$ cat src/rtl/fir_pkg.sv
// fir_pkg: shared FSM state type, width derivations and build-time defaults for fir_ctrl
//   DEF_DATA_WIDTH / DEF_NUM_REGS come from `DATA_WIDTH / `NUM_REGS (16 / 8 when not supplied)
`ifndef DATA_WIDTH
`define DATA_WIDTH 16
`endif
`ifndef NUM_REGS
`define NUM_REGS 8
`endif
package fir_pkg;
   typedef enum logic [1:0] {IDLE, SHIFT, MAC, OUT} state_t;
   localparam int DEF_DATA_WIDTH = `DATA_WIDTH;
   localparam int DEF_NUM_REGS = `NUM_REGS;
   function automatic int acc_width(input int dw, input int cw, input int n);
      return dw + cw + $clog2(n);
   endfunction
   function automatic int frac_bits(input int cw);
      return cw - 1;
   endfunction
endpackage

$ cat src/rtl/fir_coef_bank.sv
// fir_coef_bank: NUM_REGS x COEF_WIDTH coefficient register file
//   clk, rst         : clock, synchronous active-high reset (clears every entry)
//   we, waddr, wdata : synchronous write, addresses >= NUM_REGS are dropped
//   raddr, rdata     : asynchronous read
module fir_coef_bank #(
   parameter int NUM_REGS = 8,
   parameter int COEF_WIDTH = 16
) (
   input  logic                        clk,
   input  logic                        rst,
   input  logic                        we,
   input  logic [$clog2(NUM_REGS)-1:0] waddr,
   input  logic [COEF_WIDTH-1:0]       wdata,
   input  logic [$clog2(NUM_REGS)-1:0] raddr,
   output logic [COEF_WIDTH-1:0]       rdata
);
   logic [COEF_WIDTH-1:0] mem [NUM_REGS];
   always_ff @(posedge clk)
      if (rst)
         for (int i = 0; i < NUM_REGS; i++) mem[i] <= '0;
      else if (we && 32'(waddr) < NUM_REGS)
         mem[waddr] <= wdata;
   assign rdata = mem[raddr];
endmodule

$ cat src/rtl/fir_ctrl.sv
// fir_ctrl: sequential FIR controller, one multiply-accumulate per cycle over an external shift register
//   clk, rst                      : clock, synchronous active-high reset
//   s_valid, s_ready, s_data      : input sample handshake
//   sr_shift_en, sr_data_in       : shift-register advance strobe and sample presented to it
//   sr_taps                       : shift-register taps, tap 0 (newest) in the low DATA_WIDTH bits
//   coef_we, coef_addr, coef_wdata: coefficient write port, honoured only while idle
//   m_valid, m_ready, m_data      : filtered result handshake
//   m_sat                         : result was clipped
//   busy                          : controller not idle
//   FIR_CTRL_SAT_EN               : when defined, results saturate; otherwise they wrap and m_sat stays 0
module fir_ctrl
   import fir_pkg::*;
#(
   parameter int DATA_WIDTH = DEF_DATA_WIDTH,
   parameter int NUM_REGS = DEF_NUM_REGS,
   parameter int COEF_WIDTH = 16
) (
   input  logic                          clk,
   input  logic                          rst,
   input  logic                          s_valid,
   output logic                          s_ready,
   input  logic [DATA_WIDTH-1:0]         s_data,
   output logic                          sr_shift_en,
   output logic [DATA_WIDTH-1:0]         sr_data_in,
   input  logic [DATA_WIDTH*NUM_REGS-1:0] sr_taps,
   input  logic                          coef_we,
   input  logic [$clog2(NUM_REGS)-1:0]   coef_addr,
   input  logic [COEF_WIDTH-1:0]         coef_wdata,
   output logic                          m_valid,
   input  logic                          m_ready,
   output logic [DATA_WIDTH-1:0]         m_data,
   output logic                          m_sat,
   output logic                          busy
);
   localparam int AW = $clog2(NUM_REGS);
   localparam int ACC_W = acc_width(DATA_WIDTH, COEF_WIDTH, NUM_REGS);
   localparam int FRAC = frac_bits(COEF_WIDTH);
   state_t state;
   logic [AW-1:0] tap_idx;
   logic [DATA_WIDTH-1:0] sample;
   logic signed [ACC_W-1:0] acc;
   logic signed [DATA_WIDTH+COEF_WIDTH-1:0] prod;
   logic [COEF_WIDTH-1:0] coef;
   logic [DATA_WIDTH-1:0] narrow;
   logic sat;
   fir_coef_bank #(.NUM_REGS(NUM_REGS), .COEF_WIDTH(COEF_WIDTH)) u_coef (
      .clk(clk),
      .rst(rst),
      .we(coef_we && state == IDLE),
      .waddr(coef_addr),
      .wdata(coef_wdata),
      .raddr(tap_idx),
      .rdata(coef)
   );
   assign prod = $signed(sr_taps[tap_idx*DATA_WIDTH +: DATA_WIDTH]) * $signed(coef);
   assign s_ready = state == IDLE;
   assign busy = state != IDLE;
   assign sr_shift_en = state == SHIFT;
   assign sr_data_in = sample;
`ifdef FIR_CTRL_SAT_EN
   // the shifted result fits only if every bit above its sign bit matches the sign bit
   assign sat = !(&acc[ACC_W-1:FRAC+DATA_WIDTH-1] || !(|acc[ACC_W-1:FRAC+DATA_WIDTH-1]));
   assign narrow = sat ? {acc[ACC_W-1], {(DATA_WIDTH-1){~acc[ACC_W-1]}}} : acc[FRAC+DATA_WIDTH-1:FRAC];
`else
   assign sat = 1'b0;
   assign narrow = acc[FRAC+DATA_WIDTH-1:FRAC];
`endif
   always_ff @(posedge clk)
      if (rst) begin
         state <= IDLE;
         acc <= '0;
         tap_idx <= '0;
         sample <= '0;
         m_valid <= 1'b0;
         m_data <= '0;
         m_sat <= 1'b0;
      end else
         case (state)
            IDLE:
               if (s_valid) begin
                  sample <= s_data;
                  state <= SHIFT;
               end
            SHIFT: begin
               acc <= '0;
               tap_idx <= '0;
               state <= MAC;
            end
            MAC: begin
               acc <= acc + ACC_W'(prod);
               tap_idx <= tap_idx + 1'b1;
               if (32'(tap_idx) == NUM_REGS - 1) state <= OUT;
            end
            default:
               // first OUT cycle registers the narrowed result, then it is held until taken
               if (!m_valid) begin
                  m_valid <= 1'b1;
                  m_data <= narrow;
                  m_sat <= sat;
               end else if (m_ready) begin
                  m_valid <= 1'b0;
                  state <= IDLE;
               end
         endcase
endmodule

$ cat config.mk
export PLATFORM = asap7
export DESIGN_NAME = fir_ctrl
export DESIGN_NICKNAME = d
export VERILOG_FILES = /design/src/rtl/fir_pkg.sv /design/src/rtl/fir_coef_bank.sv /design/src/rtl/fir_ctrl.sv
export SDC_FILE = /design/constraint.sdc
export NUM_CORES = 1
export LEC_CHECK = 0
export ABC_AREA = 1
export BUFFER_PORTS_ARGS = -buffer_cell BUFx2_ASAP7_75t_R
export CAP_MARGIN = 20
export CORE_UTILIZATION = 40
export CORNER = BC
export CTS_BUF_LIST = BUFx16f_ASAP7_75t_R
export DETAILED_ROUTE_END_ITERATION = 16
export HOLD_SLACK_MARGIN = 15.0
export PLACE_DENSITY = 0.6
export RECOVER_POWER = 100
export SLEW_MARGIN = 5
export SYNTH_ARGS = -nofsm -noshare
export SYNTH_HDL_FRONTEND = slang
export SYNTH_HIERARCHICAL = 1
export SYNTH_MINIMUM_KEEP_SIZE = 0
export SYNTH_SLANG_ARGS = --single-unit
$ cat constraint.sdc
# times in ps, capacitances in fF
create_clock -name clk -period 830 [get_ports clk]
set_input_delay 166 -clock clk [delete_from_list [all_inputs] [get_ports clk]]
set_output_delay 166 -clock clk [all_outputs]
set_load 3 [all_outputs]
# Word level (Yosys, flattened, before mapping)
# Memories as Yosys holds them, arrays and structs flattened. A register that Yosys moved wholly into a read port is not among the register bits.
# Index checks and enable logic that the tools add are counted.
# word_totals
ff_bits	73
latchBits	0
ramBits	128
mem_bits_ro	0
out_inout_bits	37
word_cells	48
mem_count	1
# mem_list
memory	words	word_bits	read_ports	rd_ports_with_merged_regs	write_ports	line_no	rtl
u_coef.mem	8	16	1	1	8	fir_coef_bank.sv:17	logic [COEF_WIDTH-1:0] mem [NUM_REGS];
# classes
addsub	2
multipliers	1
div	0
n_lt_le_gt_ge	0
n_eq_ne	5
shifts	1
n_mux	19
bitwise_logic	2
n_reduce_logical	11
# ops
op	n
$shiftx 128x8->16	1
$pmux 35 s2	1
$add 35x32->35	1
$mul 16x16->32	1
$mux 16	1
$reduce_or 16->1	1
$mux 3	3
$mux 1	8
$mux 2	4
$reduce_bool 4->1	2
$pmux 2 s3	1
$pmux 3 s2	1
$ne 2x2->1 const B	2
$reduce_and 2->1	2
$reduce_and 4->1	1
$reduce_bool 2->1	2
$add 3x1->3 const B	1
$eq 3x3->1 const B	1
$reduce_or 3->1	1
$eq 2x1->1 const B	1
$eq 2x2->1 const B	1
$logic_not 2->1	1
$not 1->1	2
$logic_and 1x1->1	1

# Logic depth before layout (Yosys ltp)
# Gate-level depths: netlist (run 1).
# depth
word_depth	7
ltp_mapped	37
depth_no_buf	30

# By module
# The synthesis (run 1) kept the hierarchy.
# by_module_without_submodules
mod	instances	cells_per_inst	area_per_inst_um2	seq_area_each_um2
fir_ctrl	1	2001	215.551	20.120
fir_coef_bank	1	801	107.178	37.325

# Worst setup path before layout (run 1)
# Ideal clock, no wire load.
# synth_timing
path_type	register to register
from	reg tap_idx[1]
to	reg acc[30]
setup_time_ps	13.9
arrival_ps	785.4
t_required_ps	816.1
slack_ps	30.7
path_stages_with_launch	33
n_path_buf	8
synth_period_minus_slack_ps	799.3
cell_sequence	DFFHQNx1 -> INVx4 -> BUFx12f -> BUFx2 -> BUFx2 -> BUFx2 -> BUFx2 -> BUFx3 -> BUFx2 -> AND2x2 -> NOR2x1 -> OAI21x1 -> NAND2x1 -> BUFx2 -> NAND2x1 -> XOR2x2 -> XOR2x2 -> INVx1 -> FAx1 -> FAx1 -> INVx1 -> FAx1 -> FAx1 -> FAx1 -> XOR2x2 -> XOR2x2 -> XOR2x2 -> XOR2x2 -> XOR2x2 -> XOR2x2 -> AOI21x1 -> OAI21x1 -> AOI21x1
# synth_via
elab_chain_len	4
# synth_lines
element	line_no	rtl
start: declaration	fir_ctrl.sv:39	logic [AW-1:0] tap_idx;
start signal: assignment	fir_ctrl.sv:91	tap_idx <= tap_idx + 1'b1;
$shiftx 128x8->16	fir_ctrl.sv:55	assign prod = $signed(sr_taps[tap_idx*DATA_WIDTH +: DATA_WIDTH]) * $signed(coef);
$mul 16x16->32	fir_ctrl.sv:55	
$add 35x32->35	fir_ctrl.sv:90	acc <= acc + ACC_W'(prod);
$pmux 35 s2	fir_ctrl.sv:78	case (state)
end signal: assignment	fir_ctrl.sv:90	
end: declaration	fir_ctrl.sv:41	logic signed [ACC_W-1:0] acc;
# No other way between the ends.
# A chain may end at the register's enable or synchronous reset.

# Final worst setup path (run 1)
# layout_timing
from	reg tap_idx[0]
to	reg acc[29]
# The elaborated chain is that of the path after synthesis.

==> results of run 1 <==
final timing paths:
check                     endpoint  slack [ps]  cells past startpoint
setup / recovery           acc[29]          22                     28
hold / removal    u_coef/mem[6][0]          35                      1
setup reg to reg           acc[29]          22                     28
hold reg to reg   u_coef/mem[6][0]          35                      1
through the flow:
step                setup TNS (ps)  hold slack (ps)  power, mW   util  instance area (µm²)
finish                           0             34.6       2.01  0.433                  344
global route              -0.00150             35.4       2.08  0.433                  344
CTS                              0             34.8       2.01  0.432                  344
detailed placement           -8.95             34.7       1.58  0.418                  333
global placement             -5.32             34.4       1.57  0.418                  333
floorplan                        0             33.7       1.46      -                  323
logic make-up after synthesis:
| family | Yosys count |
|---|---|
| flops | 197 |
| buf+inv | 779 |
| simple gates | 846 |
| other cells | 1 |
| fa+ha+maj | 269 |
| xor+xnor | 137 |
| compound gates | 573 |
cells in the final DEF, fill, tap and decap left out, drive strengths merged, types with 28 or more instances in the layout:
master / n
INV: 625
AND2: 239
FA: 267
AO221: 28
XOR2: 127
DFFHQN: 197
OAI21: 254
BUF: 255
AO21: 58
OA21: 72
NAND3: 67
NAND2: 316
AOI21: 102
NOR2: 151
OA211: 34
cells in the mapped netlist, drive strengths merged:
cell	n	area, µm²
INV	623	27.7
NAND2	316	27.8
FA	267	54.5
OAI21	254	29.6
AND2	239	21.0
DFFHQN	197	57.4
BUF	156	15.0
NOR2	151	13.9
XOR2	127	20.4
AOI21	102	11.9
OA21	72	7.35
NAND3	67	11.0
AO21	58	5.07
OA211	34	3.97
AO221	28	4.08
AND3	27	2.36
OR2	27	2.36
OR4	17	1.74
XNOR2	10	1.62
AO32	9	1.05
OA22	5	0.729
OAI22	5	0.729
AO22	3	0.394
AOI22	2	0.292
MAJ	2	0.262
AOI221	1	0.204
NOR3	1	0.160
OR3	1	0.0875
TIELO	1	0.0437
flip-flops by register name (all words and copies together) (netlist names):
name and count:
state 2, sr_data_in 16, m_valid 1, u_coef/mem 128
acc 31, tap_idx 3, m_data 16
timing repair:
action | CTS | global route
endpoints found under the setup margin | 0 | 12
gates resized for setup | 0 | 8
setup buffers | 0 | 6
power breakdown:
part | total [mW] | internal, mW | switching (mW)
sequential | 0.425 | 0.406 | 0.0192
clock | 0.440 | 0.225 | 0.215
combinational | 1.15 | 0.456 | 0.690
total | 2.01 | 1.09 | 0.924
area by class of cell:
type	count	area (µm²)	share of cell area
Timing Repair Buffer	238	18.1	0.0526
Tie cell	1	0.0437	0.000127
Multi-Input combinational cell	1825	223	0.647
Tap cell	261	7.61	0.0221
Sequential cell	197	57.4	0.167
Clock buffer	17	5.45	0.0158
Inverter	623	27.7	0.0804
Clock inverter	15	5.34	0.0155
metal layers:
metal / track usage / wire, µm / part of all wire
M6: 0 / 0 / 0
M7: 0 / 0 / 0
M4: 0.0133 / 356 / 0.051
M3: 0.220 / 3940 / 0.56
M5: 0.0268 / 294 / 0.042
M2: 0.192 / 2420 / 0.34
==> flow_summary.ini, run 1 <==
[worst_setup_path]
crit_buf_inv = 8
crit_required_ps = 867
start_kind = flip-flop
cp-startpoint = tap_idx[0]
r2r_start = tap_idx[0]
worstSetupPathType = reg2reg
crit_top_cell = FAx1
cp-end-kind = flip-flop
cp_top_family = adder cells
crit_arrival_ps = 845
crit_fanout = 18
slowest_delay_ps = 56
slowest_stage = DFFHQNx1

[clock_tree]
clock_sinks = 197
cts_root_buffer = BUFx16f
cts_tree = built
cts_buffers = 17
clk_pin_slew_ps = 16
htree_levels = 4
worstSkewPairLatency_ps = 72
postCtsHoldBufs = 0
cts_buffer_depth = 2

[sta]
setup_violations = 0
tightest_slew_ps = 430
fin_crit_sh = 0.974
fin_crit_ps = 808
slew_headroom = -0.344
finClkSkew_ps = 27.3
max_freq_mhz = 1240
fin_ws_ps = 21.8
slew_violations = 42
hold_viol = 0

[floorplanning]
start_util = 0.405
num_io_pins = 205
core_um2 = 796
die_y_um = 30.4
dieArea_um2 = 924
die_w_um = 30.4
rows = 104

[drt]
ant_nets = 0
dr.pass1.iters = 5
wl_um = 7010
drt_iter0_drc = 420
drc_errors = 0
vias_per_cell = 6.86
vias = 21798
wl_per_cell_um = 2.21

[yosys]
synthAdderAreaFrac = 0.170
synth_comb_area_leader = simple AND/OR/NAND/NOR gates
synth_warnings = 33
yosysUniqueCellTypes = 44
synth-xor-area-share = 0.0682
postSynthCellCount = 2802
synth-seq-area-share = 0.178
syn_nets = 3237
syn_area_per_cell_um2 = 0.115
synthSimpleGateAreaFrac = 0.249
ys_ff_latch = 197
synth_compound_area_frac = 0.203
netlist_area_um2 = 323

[hold_path]
hp-start = u_coef/mem[6][0]
hold_class = reg2reg

[placement]
gp_congestion = 0.600
hpwl_um = 5820
io_buffer_count = 203
placed_cells = 3139
post-place-ws_ps = -5.01

[status]
outcome = finished, violations left
violations = max-capacitance violations, max-slew violations

[global_routing]
grt_util_all_layers = 0.0943
grt_max_degree = 56
grt_pass1_vias = 21836
grt_pass1_wl_um = 11200
gr-total-overflow = 0

[job]
maxCapViolations = 1

[layout]
antennaDiodeCount = 0
final_net_count = 3338
area_growth_syn_to_layout_pct = 6.72
drive_gt1_frac = 0.280
fillers = 4091
stdcell_count = 3177

[power]
power.density_nw_per_um2 = 5840
leakage_nw = 246
irDropWorstVdd_v = 0.00296
Note: power is estimated with default switching activity, not from simulation.
==> inputs of run 2 (changes only) <==
--- a/config.mk
+++ b/config.mk
@@ -13,6 +13,7 @@
 export CTS_BUF_LIST = BUFx16f_ASAP7_75t_R
 export DETAILED_ROUTE_END_ITERATION = 16
 export HOLD_SLACK_MARGIN = 15.0
+export MAX_ROUTING_LAYER = M5
 export PLACE_DENSITY = 0.6
 export RECOVER_POWER = 100
 export SLEW_MARGIN = 5
==> run 2 against run 1 <==
Effect of this change: the run still ends with max-capacitance violations, max-slew violations unresolved; global-route usage grew 2.9 points; register-to-register slack worse by 6 ps; first-iteration DRC count decreased by 9.0%; count of clock-buffer cells in the layout stayed put; die area unchanged; routed wire length barely moved; worst hold slack gained 0.054 ps; sequential share of layout area hardly changed; non-clock buffer count decreased by 2.
==> flow_summary.ini, run 2 (synthesized netlist as in run 1, its figures left out) <==
[drt]
vias_per_cell = 6.86
ant_nets = 0
dr.pass1.iters = 4
wl_um = 7020
vias = 21794
wl_per_cell_um = 2.21
drt_iter0_drc = 382
drc_errors = 0

[power]
swShare = 0.460
comb_power_share = 0.569
leakage_nw = 246
clock_power_share = 0.219
power.density_nw_per_um2 = 5830
power.share.sequential = 0.212
p_sw_uw = 923
finalPower_mw = 2.00
irDropWorstVdd_v = 0.00277
p_int_mw = 1.08

[worst_setup_path]
start_kind = flip-flop
crit_arrival_ps = 852
crit_required_ps = 868
worstSetupPathType = reg2reg
cp-startpoint = tap_idx[1]
cp-end-kind = flip-flop
r2r_start = tap_idx[1]
crit_fanout = 47

[floorplanning]
die_w_um = 30.4
core_um2 = 796
dieArea_um2 = 924
start_util = 0.405
num_io_pins = 205
rows = 104
die_y_um = 30.4

[layout]
drive_gt1_frac = 0.279
final_common_cell = INVx1
largest_reg_flops = 128
final_net_count = 3336
antennaDiodeCount = 0
regMostFlops = u_coef/mem
final_cell_mix = INVx1 (612), NAND2x1 (309), FAx1 (267), OAI21x1 (254), AND2x2 (238)
area_growth_syn_to_layout_pct = 6.63
top_regs = u_coef/mem x128, acc x31

[sta]
tightest_slew_ps = 423
setup_violations = 0
fin_ws_ps = 15.6
hold_viol = 0
finClkSkew_ps = 25.3
fin_crit_sh = 0.981
slew_headroom = -0.323
max_freq_mhz = 1230
slew_violations = 42
fin_crit_ps = 814

[global_routing]
grt_util_all_layers = 0.123
grt_max_degree = 56
gr-total-overflow = 0
grt_pass1_vias = 21924
grt_pass1_wl_um = 11300

[status]
outcome = finished, violations left
violations = max-capacitance violations, max-slew violations

[clock_tree]
cts_tree = built
cts_buffers = 17
cts_root_buffer = BUFx16f
htree_levels = 4
worstSkewPairLatency_ps = 71
cts_buffer_depth = 2
clk_pin_slew_ps = 16
clock_sinks = 197

[placement]
io_buffer_count = 203
gp_congestion = 0.670
post-place-ws_ps = -5.13
hpwl_um = 5800

[hold_path]
hp-start = u_coef/mem[2][1]
hold_class = reg2reg

[job]
maxCapViolations = 1
-- run 2: cell count changes in the layout (fill, tap and decap cells not counted), sizes merged --
cell	change
BUF	-2
CKINVDC	-1
INV	+1
-- run 2: layer usage --
| layer | GRT usage | vias up | routed length (µm) |
|---|---|---|---|
| M1 | - | 8129 | - |
| M2 | 0.193 | 12488 | 2440 |
| M3 | 0.219 | 936 | 3900 |
| M4 | 0.0133 | 241 | 360 |
| M5 | 0.0287 | 0 | 318 |
| M6 | - | 0 | 0 |
| M7 | - | - | 0 |
-- run 2: metrics by stage --
step / TNS, ps / hold WS [ps] / std cells / cell area, µm² / util
4_1_cts: 0 / 34.8 / 3171 / 344 / 0.432
5_1_grt: -46.3 / 35.3 / 3175 / 344 / 0.432
3_3_place_gp: -5.43 / 34.4 / 3139 / 333 / 0.418
2_1_floorplan: 0 / 33.7 / 2802 / 323 / -
6_report: 0 / 34.7 / 3175 / 344 / 0.432
3_5_place_dp: -9.06 / 34.8 / 3139 / 333 / 0.418
-- run 2: worst max-delay path, cell delays in order (launching register included) --
cell and delay (ps):
DFFHQNx1 47, INVx4 32, BUFx6f 36, OR2x2 32
AOI21x1 10, OAI21x1 9, NAND2x1 34, XOR2x2 36
NAND2x1 11, XNOR2x2 39, XOR2x2 54, FAx1 57
INVx1 17, FAx1 48, FAx1 55, FAx1 26
XOR2x2 30, XOR2x2 24, XOR2x2 24, XOR2x2 24
XOR2x2 24, XOR2x2 21, AOI21x1 10, OAI21x1 14
AOI21x1 10
-- run 2: layout make-up --
type | count | area (µm²)
repair buffers | 236 | 17.9
fillers | 4179 | 452
multi-input cells | 1825 | 223
well taps | 261 | 7.61
inverters | 623 | 27.7
clock buffers | 17 | 5.45
flip-flops and latches | 197 | 57.4
tie cells | 1 | 0.0437
clock inverters | 15 | 5.18
-- run 2: worst paths after layout --
path	end	slack (ps)	depth (start not counted)
worst max-delay path	acc[30]	16	24
worst min-delay path	u_coef/mem[2][1]	35	1
worst max register to register	acc[30]	16	24
worst min register to register	u_coef/mem[2][1]	35	1
-- run 2: power groups by stage --
stage | clock network (mW) | logic [mW] | registers [mW]
after floorplan | 0 | 1.03 | 0.433
after global placement | 0 | 1.13 | 0.438
after detailed placement | 0 | 1.14 | 0.438
after CTS | 0.445 | 1.14 | 0.425
after global routing | 0.457 | 1.19 | 0.426
final | 0.440 | 1.14 | 0.425
-- run 2: timing repair --
| item | in CTS | in global routing |
|---|---|---|
| setup buffers | 0 | 4 |
| hold buffers | 0 | 0 |
| resized for setup | 0 | 9 |
| endpoints found under the setup margin | 0 | 13 |
==> inputs of run 3 (changes only) <==
--- a/config.mk
+++ b/config.mk
@@ -8,13 +8,15 @@
 export ABC_AREA = 1
 export BUFFER_PORTS_ARGS = -buffer_cell BUFx2_ASAP7_75t_R
 export CAP_MARGIN = 20
+export CELL_PAD_IN_SITES_DETAIL_PLACEMENT = 1
+export CELL_PAD_IN_SITES_GLOBAL_PLACEMENT = 2
 export CORE_UTILIZATION = 40
 export CORNER = BC
 export CTS_BUF_LIST = BUFx16f_ASAP7_75t_R
 export DETAILED_ROUTE_END_ITERATION = 16
 export HOLD_SLACK_MARGIN = 15.0
 export MAX_ROUTING_LAYER = M5
-export PLACE_DENSITY = 0.6
+export PLACE_DENSITY = 0.85
 export RECOVER_POWER = 100
 export SLEW_MARGIN = 5
 export SYNTH_ARGS = -nofsm -noshare
==> constraint.sdc (replaced) <==
# times in ps, capacitances in fF
create_clock -name clk -period 830 [get_ports clk]
set_input_delay 166 -clock clk [delete_from_list [all_inputs] [get_ports clk]]
set_output_delay 166 -clock clk [all_outputs]
set_load 10 [all_outputs]
==> run 3 against run 2 <==
Effect of this change: clock skew shrank 2.9 ps; combinational power up 4%; global-route usage up 0.91 points; the flow still finishes with violations (max-capacitance violations, max-slew violations); largest power group unchanged; highest routed layer unchanged; critical endpoint unchanged.
==> flow_summary.ini, run 3 (synthesized netlist as in run 1, its figures left out) <==
[sta]
grt_setup_unrepaired = no
slew_headroom = -0.186
slew_violations = 39
tns_ps = 0
fin_crit_ps = 811
tightest_slew_ps = 379
fin_crit_sh = 0.977
max_freq_mhz = 1230
setup_violations = 0
finClkSkew_ps = 22.4
hold_viol = 0

[clock_tree]
clk_pin_slew_ps = 20
cts_root_buffer = BUFx16f
htree_levels = 4
postCtsHoldBufs = 0
cts_buffers = 17
cts_tree = built
cts_buffer_depth = 2
clock_sinks = 197
worstSkewPairLatency_ps = 66

[layout]
multi_input_area_um2 = 223
area_growth_syn_to_layout_pct = 6.80
largest_reg_flops = 128
fin_area_um2 = 345
drive_gt1_frac = 0.279
regMostFlops = u_coef/mem
top_regs = u_coef/mem x128, acc x31
antennaDiodeCount = 0
final_net_count = 3341
fillers = 5276
final_common_cell = INVx1
stdcell_count = 3180
area.sequential_um2 = 57.4
final_cell_mix = INVx1 (612), NAND2x1 (312), FAx1 (267), OAI21x1 (254), AND2x2 (238)

[status]
violations = max-capacitance violations, max-slew violations
outcome = finished, violations left

[floorplanning]
rows = 104
die_w_um = 30.4
start_util = 0.405
num_io_pins = 205
core_um2 = 796
dieArea_um2 = 924
die_y_um = 30.4

[worst_setup_path]
worstSetupPathType = reg2reg
start_kind = flip-flop
crit_required_ps = 871
r2r_end = acc[30]
crit_fanout = 44
rr_worst_depth = 23
slowest_delay_ps = 58
r2r_start = tap_idx[0]
cp-startpoint = tap_idx[0]
crit_chain = BUFx3, NOR2x2, AO221x1, NAND2x1, NAND2x1, BUFx3, AND2x2, XNOR2x2, XOR2x2, FAx1, INVx1, FAx1, FAx1, FAx1, XOR2x2, XOR2x2, XOR2x2, XOR2x2, XOR2x2, XOR2x2, AOI21x1, OAI21x1, AOI21x1
cp-endpoint = acc[30]
cp-end-kind = flip-flop
crit_top_cell = XOR2x2
crit_arrival_ps = 852
slowest_stage = FAx1
r2r_slack_ps = 19

[power]
irDropWorstVdd_v = 0.00248
leakage_nw = 246
finalPower_mw = 2.04
power.density_nw_per_um2 = 5920

[global_routing]
m3_usage = 0.243
grt_max_degree = 56
grtUsagem4 = 0.0138
grt_pass1_wl_um = 12100
grt_util_all_layers = 0.132
gr-total-overflow = 0
busiest_layer = M3
grt.m2_usage = 0.202
grt_pass1_vias = 23081

[placement]
placed_cells = 3144
hpwl_um = 6270
io_buffer_count = 203
dpl_cell_area_um2 = 334
gp_congestion = 0.654

[drt]
vias = 21791
drt_iter0_drc = 296
drc_errors = 0
vias_per_cell = 6.85
ant_nets = 0
dr.pass1.iters = 4
wl_per_cell_um = 2.38
wl_um = 7560

[job]
maxCapViolations = 1

[hold_path]
hold_class = reg2reg
run 3: changes by cell type in the layout (fill, tap and decap cells not counted), moves of 2 or more:
cell,before,now
BUFx3,26,28
BUFx6f,5,7
INVx13,3,1
CKINVDCx10,0,2
NAND2x2,7,4
NAND2x1,309,312
run 3: critical path: cells and delay by family, from the launching register on:
kind,cells,cell delay (ps)
and+or+nand+nor,4,118
DFF,1,42
buffers and inverters,3,104
adders and majority gates,4,190
xor gates and xnor gates,8,238
AOI/OAI and AO/OA,4,66
run 3: cell type report:
class	instances	share of cell area
repair buffers	240	0.0534
flip-flops and latches	197	0.167
inverters	623	0.0804
multi-input cells	1826	0.646
clock buffers	17	0.0158
well taps	261	0.0221
clock inverters	15	0.0156
tie cells	1	0.000127
run 3: how the worst min path moves through the flow:
stage                     depth (start not counted)  slack, ps           endpoint              start
after floorplan                                   1         34  u_coef/mem[5][10]  u_coef/mem[5][10]
after global placement                            1         34   u_coef/mem[6][4]   u_coef/mem[6][4]
after detailed placement                          1         35   u_coef/mem[5][9]   u_coef/mem[5][9]
after CTS                                         1         35   u_coef/mem[6][6]   u_coef/mem[6][6]
after global routing                              1         35   u_coef/mem[5][7]   u_coef/mem[5][7]
final                                             1         35   u_coef/mem[5][7]   u_coef/mem[5][7]
run 3: power by group:
part / total [mW] / switching (mW) / internal [mW]
clock network: 0.433 / 0.212 / 0.221
registers: 0.425 / 0.0188 / 0.406
logic: 1.18 / 0.725 / 0.456
run 3: per-stage QoR:
stage	util	hold WS [ps]	setup slack, ps
floorplan	-	33.7	30.7
global placement	0.419	34.4	-6.04
detailed placement	0.419	34.7	-14.6
CTS	0.433	34.8	18.1
global route	0.433	35.0	0.181
finish	0.433	34.5	19.5
run 3: per-layer routing:
metal | share of wire | up-vias | routed length, µm
M6 | 0 | 0 | 0
M7 | 0 | - | 0
M4 | 0.037 | 232 | 281
M2 | 0.35 | 12692 | 2630
M5 | 0.039 | 0 | 294
M1 | - | 8143 | -
M3 | 0.58 | 724 | 4350
run 3: repair_timing:
action                                  4_1_cts  5_1_grt
gates cloned                                  0        1
endpoints found under the setup margin        2       12
pin swaps                                     1        3
resized for setup                             2        3
setup buffers                                 1        2
